<file path="src/rtl/dmem_arbiter.sv">
// dmem_arbiter: two-master arbiter and sequencer in front of the single-port
// data memory (one-cycle registered read, byte-masked write).
// M0 = CPU load/store unit, M1 = DMA/debug loader.
// Optional macro DMEM_ARB_RR_EN: round-robin arbitration in IDLE; when it is
// undefined, M0 always wins a contested IDLE cycle and no pointer exists.
//
// state | meaning
// ------+------------------------------------------
// IDLE  | either master may be granted
// OWN0  | M0 holds the lock, only M0 eligible
// OWN1  | M1 holds the lock, only M1 eligible
module dmem_arbiter #(
  parameter int SIZE     = 4096,
  parameter int LOCK_MAX = 16
) (
  input  logic        clk,
  input  logic        rst,
  input  logic        m0_req,
  input  logic        m0_we,
  input  logic [31:0] m0_addr,
  input  logic [31:0] m0_wdata,
  input  logic [3:0]  m0_mask,
  input  logic        m0_lock,
  output logic        m0_gnt,
  output logic        m0_resp,
  output logic [31:0] m0_rdata,
  output logic        m0_err,
  input  logic        m1_req,
  input  logic        m1_we,
  input  logic [31:0] m1_addr,
  input  logic [31:0] m1_wdata,
  input  logic [3:0]  m1_mask,
  input  logic        m1_lock,
  output logic        m1_gnt,
  output logic        m1_resp,
  output logic [31:0] m1_rdata,
  output logic        m1_err,
  output logic [31:0] mem_addr,
  output logic [31:0] mem_sdata,
  output logic        mem_lenable,
  output logic [3:0]  mem_mask,
  input  logic [31:0] mem_ldata
);

  localparam int               CNT_W    = (LOCK_MAX > 2) ? $clog2(LOCK_MAX) : 1;
  // Release fires in the cycle the counter would step to LOCK_MAX-1, so the
  // locked grant cycle plus the OWN cycles never exceed LOCK_MAX.
  localparam logic [CNT_W-1:0] CNT_LAST = CNT_W'(LOCK_MAX - 2);
  localparam logic [31:0]      SIZE_W   = 32'(SIZE);

  typedef enum logic [1:0] {
    IDLE = 2'd0,
    OWN0 = 2'd1,
    OWN1 = 2'd2
  } state_e;

  state_e           state_q, state_d;
  logic [CNT_W-1:0] cnt_q, cnt_d;
  logic             resp0_q, resp0_d;
  logic             resp1_q, resp1_d;
  logic             err_q, err_d;
  logic             ld_q, ld_d;
`ifdef DMEM_ARB_RR_EN
  logic             ptr_q, ptr_d;
`endif

  logic        gnt0, gnt1;
  logic        g_any, g_we, g_oor;
  logic [31:0] g_addr, g_wdata;
  logic [3:0]  g_mask;
  logic        oor0, oor1;

  assign oor0 = {2'b00, m0_addr[31:2]} >= SIZE_W;
  assign oor1 = {2'b00, m1_addr[31:2]} >= SIZE_W;

  // State, lock counter, pointer and response pipeline registers.
  always_ff @(posedge clk) begin
    if (rst) begin
      state_q <= IDLE;
      cnt_q   <= '0;
      resp0_q <= 1'b0;
      resp1_q <= 1'b0;
      err_q   <= 1'b0;
      ld_q    <= 1'b0;
`ifdef DMEM_ARB_RR_EN
      ptr_q   <= 1'b0;
`endif
    end else begin
      state_q <= state_d;
      cnt_q   <= cnt_d;
      resp0_q <= resp0_d;
      resp1_q <= resp1_d;
      err_q   <= err_d;
      ld_q    <= ld_d;
`ifdef DMEM_ARB_RR_EN
      ptr_q   <= ptr_d;
`endif
    end
  end

  // Next state and lock counter.
  always_comb begin
    state_d = state_q;
    cnt_d   = '0;
    case (state_q)
      IDLE: begin
        if (gnt0 && m0_lock)      state_d = OWN0;
        else if (gnt1 && m1_lock) state_d = OWN1;
      end
      // The owner is always granted when it requests, so lock = 0 releases
      // both on a final transaction and when the owner has gone quiet.
      OWN0: begin
        if (!m0_lock || cnt_q == CNT_LAST) state_d = IDLE;
        else                               cnt_d   = cnt_q + CNT_W'(1);
      end
      OWN1: begin
        if (!m1_lock || cnt_q == CNT_LAST) state_d = IDLE;
        else                               cnt_d   = cnt_q + CNT_W'(1);
      end
      default: state_d = IDLE;
    endcase
  end

  // Grant decode: owner only while locked, arbitration in IDLE, none in reset.
  always_comb begin
    gnt0 = 1'b0;
    gnt1 = 1'b0;
    case (state_q)
      OWN0: gnt0 = m0_req;
      OWN1: gnt1 = m1_req;
      default: begin
`ifdef DMEM_ARB_RR_EN
        if (m0_req && m1_req) begin
          gnt0 = !ptr_q;
          gnt1 = ptr_q;
        end else begin
          gnt0 = m0_req;
          gnt1 = m1_req;
        end
`else
        gnt0 = m0_req;
        gnt1 = m1_req && !m0_req;
`endif
      end
    endcase
    if (rst) begin
      gnt0 = 1'b0;
      gnt1 = 1'b0;
    end
  end

`ifdef DMEM_ARB_RR_EN
  // Any IDLE grant hands preference to the other master.
  always_comb begin
    ptr_d = ptr_q;
    if (state_q == IDLE) begin
      if (gnt0)      ptr_d = 1'b1;
      else if (gnt1) ptr_d = 1'b0;
    end
  end
`endif

  // Winner mux to the memory port and capture of the response attributes.
  always_comb begin
    g_any       = gnt0 | gnt1;
    g_we        = gnt1 ? m1_we    : m0_we;
    g_addr      = gnt1 ? m1_addr  : m0_addr;
    g_wdata     = gnt1 ? m1_wdata : m0_wdata;
    g_mask      = gnt1 ? m1_mask  : m0_mask;
    g_oor       = gnt1 ? oor1     : oor0;
    mem_addr    = g_any ? g_addr  : '0;
    mem_sdata   = g_any ? g_wdata : '0;
    mem_lenable = g_any && !g_we && !g_oor;
    mem_mask    = (g_any && g_we && !g_oor) ? g_mask : 4'h0;
    resp0_d     = gnt0;
    resp1_d     = gnt1;
    err_d       = g_any && g_oor;
    ld_d        = g_any && !g_we && !g_oor;
  end

  assign m0_gnt   = gnt0;
  assign m1_gnt   = gnt1;
  assign m0_resp  = resp0_q;
  assign m1_resp  = resp1_q;
  assign m0_err   = resp0_q & err_q;
  assign m1_err   = resp1_q & err_q;
  assign m0_rdata = (resp0_q && ld_q) ? mem_ldata : 32'h0;
  assign m1_rdata = (resp1_q && ld_q) ? mem_ldata : 32'h0;

endmodule
</file>
<file path="config.mk">
export PLATFORM = ihp-sg13g2
export DESIGN_NAME = dmem_arbiter
export DESIGN_NICKNAME = d
export VERILOG_FILES = /design/src/rtl/dmem_arbiter.sv
export SDC_FILE = /design/constraint.sdc
export NUM_CORES = 1
export LEC_CHECK = 0
export ABC_CLOCK_PERIOD_IN_PS = 2050
export BUFFER_PORTS_ARGS = -buffer_cell sg13g2_buf_2
export CORE_ASPECT_RATIO = 0.9
export CORE_MARGIN = 20
export CORE_UTILIZATION = 38
export CTS_CLUSTER_DIAMETER = 30
export DETAILED_ROUTE_END_ITERATION = 10
export HOLD_SLACK_MARGIN = 0.15
export PLACE_DENSITY_LB_ADDON = 0.2
export REMOVE_ABC_BUFFERS = 1
export SETUP_SLACK_MARGIN = 0.3
export SLEW_MARGIN = 0
export SYNTH_ARGS = -nofsm -noshare
export SYNTH_HDL_FRONTEND = slang
export SYNTH_SLANG_ARGS = --single-unit
</file>
<file path="constraint.sdc">
create_clock -name clk -period 2.05 [get_ports clk]
set_clock_uncertainty 0.15 [all_clocks]
set_input_delay 0.3075 -clock clk [delete_from_list [all_inputs] [get_ports clk]]
set_output_delay 0.3075 -clock clk [all_outputs]
set_load 0.01 [all_outputs]
</file>
### Word-level counts from Yosys, hierarchy flattened

Index checks and enable logic that the tools add are counted.

| cells by class | value |
|---|---|
| add/sub/neg operators | 1 |
| order comparisons | 2 |
| equal/unequal tests | 6 |
| multiplexer cells | 22 |
| bitwise operators | 3 |
| reduce and logical (&&, ||, !) cells | 19 |

Operators by type and width:

| kind | count |
|---|---|
| 2-to-1 mux 32 bit | 6 |
| >= comparator 30 x 13 -> 1 bit (second input constant) | 2 |
| 2-to-1 mux 4 bit | 4 |
| logical AND 1 bit | 10 |
| 2-to-1 mux 2 bit | 4 |
| case mux 4 bit (2 select lines) | 1 |
| case mux 2 bit (3 select lines) | 1 |
| zero test 1 bit | 5 |
| 2-to-1 mux 1 bit | 5 |
| adder 4 x 1 -> 4 bit (second input constant) | 1 |
| == test 4 bit (second input constant) | 1 |
| != test 2 bit (second input constant) | 2 |
| != test 3 bit (second input constant) | 1 |
| AND reduction 3 bit | 1 |
| bitwise AND 1 bit | 2 |
| == test 2 x 1 -> 1 bit (second input constant) | 1 |
| == test 2 bit (second input constant) | 1 |
| zero test 2 bit | 1 |
| logical OR 1 bit | 2 |
| case mux 1 bit (2 select lines) | 1 |
| OR 1 bit | 1 |

| word-level totals | value |
|---|---|
| flip-flop bits (word level) | 10 |
| bits of input ports | 176 |
| word-level logic and storage cells | 59 |

### Longest topological paths before layout

Gate-level depths: netlist of run 1.

| depth | value |
|---|---|
| word-level depth | 8 |
| depth in mapped cells | 9 |
| depth with buffers taken out | 6 |

### Worst setup path before layout of run 1

Ideal clock, no wire load.

| timing path | value |
|---|---|
| path type | input to output |
| start | in m1_addr[24] |
| end | out mem_mask[0] |
| arrival time | 1.098 ns |
| data required time | 1.592 ns |
| path slack | 0.495 ns |
| cell stages on the path | 5 |
| cell sequence | nor4_2 > nand4_1 > nor4_2 > a22oi_1 > nor4_1 |

| on the way | value |
|---|---|
| word-level cells in the longest chain between the ends | 5 |

Ends and longest elaborated chain:

| item | RTL line | source |
|---|---|---|
| start: declaration | 30 | `input logic [31:0] m1_addr,` |
| >= comparator 30 x 13 -> 1 bit | 74 | `assign oor1 = {2'b00, m1_addr[31:2]} >= SIZE_W;` |
| 2-to-1 mux 1 bit | 170 | `g_oor = gnt1 ? oor1 : oor0;` |
| zero test 1 bit | 174 | `mem_mask = (g_any && g_we && !g_oor) ? g_mask : 4'h0;` |
| logical AND 1 bit | 174 |  |
| 2-to-1 mux 4 bit | 174 |  |
| end: declaration | 41 | `output logic [3:0] mem_mask,` |

No other way between the ends.

### Final worst setup path of run 1

| timing path | value |
|---|---|
| start | in m1_addr[21] |
| end | out mem_mask[1] |

Same word-level chain as after synthesis.

==> results of run 1 <==
-- worst max-delay path, cell delays in order --
cell and delay (ns):
buf_16 0.06, nor4_2 0.17, nand4_1 0.17, nor4_2 0.12
a22oi_1 0.12, buf_8 0.12, nor4_2 0.11, buf_2 0.13
-- cells in the final DEF (no fill, tap or decap), types with 3 or more instances in the layout --
master	count
a21oi_1	60
a22oi_1	6
and2_1	73
buf_1	31
buf_2	324
buf_4	3
buf_8	14
dfrbpq_1	8
inv_1	66
nand2_1	8
nand2b_1	4
nand3_1	3
nand4_1	3
nor2_1	12
nor3_1	5
nor4_1	3
nor4_2	9
o21ai_1	60
tiehi	10
-- worst min path at each step --
stage,start,to
3_5_place_dp,cnt_q[0]$_SDFF_PP0_,cnt_q[1]$_SDFF_PP0_
3_3_place_gp,cnt_q[3]$_SDFF_PP0_,cnt_q[3]$_SDFF_PP0_
4_1_cts,m0_lock,state_q[0]$_SDFFE_PP0P_
2_1_floorplan,cnt_q[3]$_SDFF_PP0_,cnt_q[3]$_SDFF_PP0_
5_1_grt,m1_lock,state_q[1]$_SDFFE_PP0P_
6_report,m0_lock,state_q[0]$_SDFFE_PP0P_
-- per-layer routing --
layer   vias to the layer above  part of all wire
Metal1                     1912                 -
Metal2                     1719              0.45
Metal3                      176              0.50
Metal4                        2             0.046
Metal5                        -            0.0011
-- timing repair --
action | in CTS | in global routing
setup endpoints to repair | 62 | 65
pin swaps | 7 | 4
setup buffers | 6 | 7
resized for setup | 23 | 32
gates cloned | 0 | 0
-- power groups by stage --
stage	logic, W	clock network [W]	registers [W]
2_1_floorplan	0.000145	0	0.000276
3_3_place_gp	0.000370	0	0.000275
3_5_place_dp	0.000379	0	0.000276
4_1_cts	0.000392	0.0000947	0.000274
5_1_grt	0.000467	0.000104	0.000274
6_report	0.000437	0.0000917	0.000274
-- flip-flops by register name, summed over array words and instances (netlist names) --
signal	flops
m0_resp	1
err_q	1
ld_q	1
cnt_q	4
m1_resp	1
state_q	2
-- layout make-up --
type	instances	area, um^2
clock buffers	3	43.5
tie cells	10	72.6
repair buffers	371	3590
flip-flops and latches	10	494
fillers	425	1820
multi-input cells	264	2580
inverters	67	370
-- cells by family after synthesis --
logic type | after synthesis | share of synthesized area
buffers and inverters | 99 | 0.184
multiplexers | 2 | 0.00989
AND/OR/NAND/NOR | 130 | 0.334
flip-flops | 10 | 0.134
AO/OA/AOI/OAI | 129 | 0.324
other | 1 | 0.00198
XOR/XNOR | 3 | 0.0119
-- per-stage QoR --
step	utilization	power [W]	TNS (ns)	instance area (um^2)	setup slack, ns
after global placement	0.738	0.000645	0	6620	0.192
after floorplan	-	0.000421	-68.90	3430	-1.28
after detailed placement	0.738	0.000655	0	6620	0.132
final	0.797	0.000802	0	7150	0.292
after CTS	0.764	0.000760	0	6860	0.265
after global routing	0.797	0.000844	0	7150	0.188
==> impl_metrics.tcl, run 1 <==
set metrics [dict create \
    clk_pin_slew_ns 0.04 \
    cts_tree "done" \
    grt_pass1_wl_mm 28.0 \
    insertedDiodeCount 0 \
    tightest_slew_ns 0.250 \
    ir_drop_v 0.00461 \
    end_kind "output port" \
    outcome "finished clean" \
    grt_pass1_vias 3578 \
    holdCritPathClass "in -> reg" \
    netlist_instances 374 \
    ys_types 30 \
    fin_crit_ns 1.76 \
    setup_viol 0 \
    clk_path_buf_depth 2 \
    vias 3809 \
    metal3_usage 0.239 \
    hold_buffers 0 \
    start_util 0.409 \
    critPathLaunch "m1_addr[21]" \
    min_period_over_period 0.858 \
    cts.sinks 10 \
    yosys.area.top_type "and2_1" \
    route.detailed.drc 0 \
    first_iter_violations 342 \
    vias_per_cell 5.25 \
    timing.critical_path.to "mem_mask[1]" \
    drv_fanout 0 \
    synth_top_area_frac 0.181 \
    drt.antenna.violating_nets 0 \
    numCtsBuffers 3 \
    required_ns 1.59 \
    switching_share 0.319 \
    insertion_delay_ns 0.16 \
    yosysMostFrequentCell "and2_1" \
    pwr-share-comb 0.545 \
    row_count 23 \
    whs_path_depth 3 \
    grt-ovfl-total 0 \
    startpoint_type "input port" \
    rrSetupSlack_ns 0.77 \
    gp_congestion 0.712 \
    post_drt_wl_per_cell_um 29.2 \
    cap_viol_max_count 0 \
    worstPathArrival_ns 1.30 \
    ys_seq_area_frac 0.134 \
    layout.cells.non_filler 725 \
    synth-warning-count 1 \
    rsz0062_at_grt "yes" \
    clkPwrFrac 0.114 \
    synthFlopType "dfrbpq_1" \
    drive_gt1_frac 0.502 \
    die_y_um 133 \
    design.core.area_mm2 0.00897 \
    port_buffers 314 \
    maxSlewViolCount 0 \
    power_leakage_nw 178 \
    synth_seq_cells 10 \
    layout.nets 903 \
    power_density_mw_per_mm2 112 \
    rr_startpoint "state_q[1]$_SDFFE_PP0P_" \
    intPower_w 0.000546 \
    r2r_cells 8 \
    max_freq_ghz 0.569 \
    synth_common_cells "and2_1 (73), inv_1 (66), a21oi_1 (61)" \
    die-area_mm2 0.0191 \
    wirelength_mm 21.1 \
    r2r-end "err_q$_SDFF_PP0_" \
    antenna_found_initial 0 \
    worst_hold_slack_ns 0.155 \
    io-pin-count 315 \
    htreeDepth 1 \
    clockRootBuffer "buf_4" \
    wl_metal3_mm 10.7 \
    worstSetupPathType "in -> out" \
    relSlewSlack 0.900 \
    grt.total_usage 0.136 \
    finalHoldViolCount 0 \
    die_w_um 144 \
    grt_max_degree 9 \
    syn_avg_cell_area_um2 9.81 \
    dp_cells 709 \
    synth_area_mm2 0.00367 \
    metal4_usage 0.00386 \
    wl_metal2_mm 9.49 \
    grt-busiest-layer "Metal2" \
    crit_fanout 6 \
    drt-pass1-iter-count 5 \
    nWellTaps 0 \
    pwr-share-seq 0.341 \
    area_growth_pct 94.9 \
    hpwl_mm 18.6 \
    synth.area.top_cells "and2_1 (18%), a21oi_1 (15%), o21ai_1 (15%), dfrbpq_1 (13%), inv_1 (9.8%)" \
    use_metal2 0.308 \
    p_switching_w 0.000256 \
    metal4_length_um 966 \
]
Note: power is estimated with default switching activity, not from simulation.
==> run 2, diff against run 1 <==
- ABC_AREA: not set -> 1
==> impl_metrics.tcl, run 2 <==
set metrics [dict create \
    area_growth_pct 94.7 \
    worstSetupPathType "reg -> out" \
    nWellTaps 0 \
    htreeDepth 1 \
    ys_types 25 \
    maxSlewViolCount 0 \
    max_freq_ghz 0.556 \
    cp_top_family "simple AND/OR/NAND/NOR gates" \
    grt-ovfl-total 0 \
    intPower_w 0.000559 \
    finalHoldViolCount 0 \
    power_density_mw_per_mm2 116 \
    clk_pin_slew_ns 0.04 \
    tightest_slew_ns 0.183 \
    numCtsBuffers 3 \
    min_period_over_period 0.877 \
    r2r_cells 11 \
    clockRootBuffer "buf_4" \
    metal4_length_um 970 \
    synth_top_area_frac 0.173 \
    synth_area_mm2 0.00369 \
    end_kind "output port" \
    switching_share 0.332 \
    rrSetupSlack_ns 0.69 \
    post_drt_wl_per_cell_um 26.0 \
    yosys.area.top_type "nor2_1" \
    drv_fanout 0 \
    clkPwrFrac 0.116 \
    grt.total_usage 0.133 \
    cts_tree "done" \
    wl_metal3_mm 9.72 \
    max_stage_delay_ns 0.20 \
    grt_max_degree 9 \
    cap_viol_max_count 0 \
    hpwl_mm 18.1 \
    pwr-share-seq 0.326 \
    syn_avg_cell_area_um2 8.75 \
    path_cells "inv_4 > nand2_2 > nand2_2 > nand2_2 > buf_2 > inv_4 > nor2_2 > nand2_1 > nand2_2 > nand3_1 > buf_4 > nor2b_1 > buf_2" \
    whs_path_depth 2 \
    r2r-end "ld_q$_SDFF_PP0_" \
    cp_common_cell "nand2_2" \
    synth-warning-count 1 \
    critPathSlowestCell "dfrbpq_2" \
    vias 3917 \
    die_w_um 144 \
    ir_drop_v 0.00318 \
    drt.antenna.violating_nets 0 \
    clk_path_buf_depth 2 \
    p_switching_w 0.000278 \
    fin_crit_ns 1.80 \
    setup_viol 0 \
    layout.nets 966 \
    power_leakage_nw 194 \
    route.detailed.drc 0 \
    critPathBufInv 5 \
    synth.area.top_cells "nor2_1 (17%), inv_1 (16%), o21ai_1 (15%), a21oi_1 (15%), dfrbpq_1 (13%)" \
    die-area_mm2 0.0192 \
    holdCritPathClass "reg -> reg" \
    regMostFlops "cnt_q" \
    grt_pass1_vias 3670 \
    drive_gt1_frac 0.470 \
    startpoint_type "flop" \
    io-pin-count 315 \
    gp_congestion 0.667 \
    reg_top3 "cnt_q: 4 flops, state_q: 2 flops" \
    outcome "finished clean" \
    ys_seq_area_frac 0.133 \
    synthFlopType "dfrbpq_1" \
    hp-start "cnt_q[1]$_SDFF_PP0_" \
    final_cell_mix "buf_2 (331), inv_1 (105), nor2_1 (86)" \
    power_w 0.000837 \
    cts.sinks 10 \
    setup_tns_ns 0 \
    first_iter_violations 272 \
    hold_end "cnt_q[1]$_SDFF_PP0_" \
    critPathLaunch "state_q[0]$_SDFFE_PP0P_" \
    vias_per_cell 4.97 \
    grt_pass1_wl_mm 27.7 \
    pwr-share-comb 0.558 \
    drt-pass1-iter-count 4 \
    die_y_um 134 \
    insertion_delay_ns 0.17 \
    start_util 0.393 \
    crit_fanout 6 \
    synth_seq_cells 10 \
    port_buffers 314 \
    insertedDiodeCount 0 \
    antenna_found_initial 0 \
    yosysMostFrequentCell "inv_1" \
    wirelength_mm 20.5 \
    netlist_instances 422 \
    worstPathArrival_ns 1.34 \
    row_count 24 \
    layout_commonest_cell "buf_2" \
    wl_metal2_mm 9.82 \
    synth_common_cells "inv_1 (107), nor2_1 (88), o21ai_1 (63)" \
    rsz0062_at_grt "yes" \
    rr_startpoint "state_q[0]$_SDFFE_PP0P_" \
    required_ns 1.59 \
    relSlewSlack 0.927 \
    design.core.area_mm2 0.00941 \
    largest_reg_flops 4 \
]
[run 2: timing repair]
item	4_1_cts	5_1_grt
endpoints found under the setup margin	65	57
gates resized for setup	41	27
hold buffers	2	0
setup buffers	9	10
pin swaps	6	6
hold endpoints to repair	3	0
[run 2: area by class of cell]
| cell class | count | area, um^2 |
|---|---|---|
| timing repair buffer | 379 | 3570 |
| multi-input combinational | 276 | 2390 |
| fill | 504 | 2220 |
| inverter | 110 | 619 |
| sequential | 10 | 494 |
| tie | 10 | 72.6 |
| clock buffer | 3 | 43.5 |
[run 2: how the worst max path moves through the flow]
| stage | endpoint | slack [ns] | depth (start not counted) |
|---|---|---|---|
| floorplan | mem_mask[0] | -0.57 | 8 |
| global placement | mem_addr[12] | 0.20 | 10 |
| detailed placement | mem_sdata[4] | 0.12 | 10 |
| CTS | mem_mask[2] | 0.30 | 9 |
| global route | mem_mask[3] | 0.19 | 13 |
| finish | mem_mask[1] | 0.25 | 13 |
[run 2: stage by stage]
| stage | hold WS, ns | setup slack [ns] | std cells | utilization | area, um^2 |
|---|---|---|---|---|---|
| finish | 0.188 | 0.251 | 788 | 0.764 | 7190 |
| global route | 0.210 | 0.188 | 788 | 0.764 | 7190 |
| CTS | 0.186 | 0.302 | 778 | 0.743 | 6990 |
| detailed placement | 0.126 | 0.125 | 764 | 0.712 | 6700 |
| global placement | 0.126 | 0.201 | 764 | 0.712 | 6700 |
| floorplan | 0.109 | -0.568 | 406 | - | 3530 |
[run 2: logic make-up after synthesis]
group | synth area share
buffers and inverters | 0.227
DFF | 0.133
other | 0.00197
and+or+nand+nor | 0.298
muxes | 0.0197
AOI/OAI and AO/OA | 0.313
xor gates and xnor gates | 0.00786
[run 2: worst register-to-register path, stage delays in order (launching register included)]
cell,delay [ns]
dfrbpq_2,0.20
inv_4,0.03
nand2_2,0.04
nand2_2,0.13
nand2_2,0.11
buf_2,0.11
inv_4,0.03
nor2_2,0.05
nand2_1,0.08
nand2_2,0.06
inv_1,0.06
nor3_1,0.15
[run 2: routing by layer]
metal / part of all wire / track usage / up-vias
Metal5: 0.000049 / 0 / -
Metal4: 0.047 / 0.00386 / 4
Metal3: 0.47 / 0.220 / 149
Metal2: 0.48 / 0.320 / 1749
Metal1: - / - / 2015
[run 2: power by group through the flow]
stage,clock [W],sequential [W],combinational (W)
after global placement,0,0.000275,0.000405
after CTS,0.0000973,0.000273,0.000440
final,0.0000967,0.000273,0.000468
after global routing,0.000104,0.000273,0.000503
after detailed placement,0,0.000276,0.000416
after floorplan,0,0.000275,0.000157
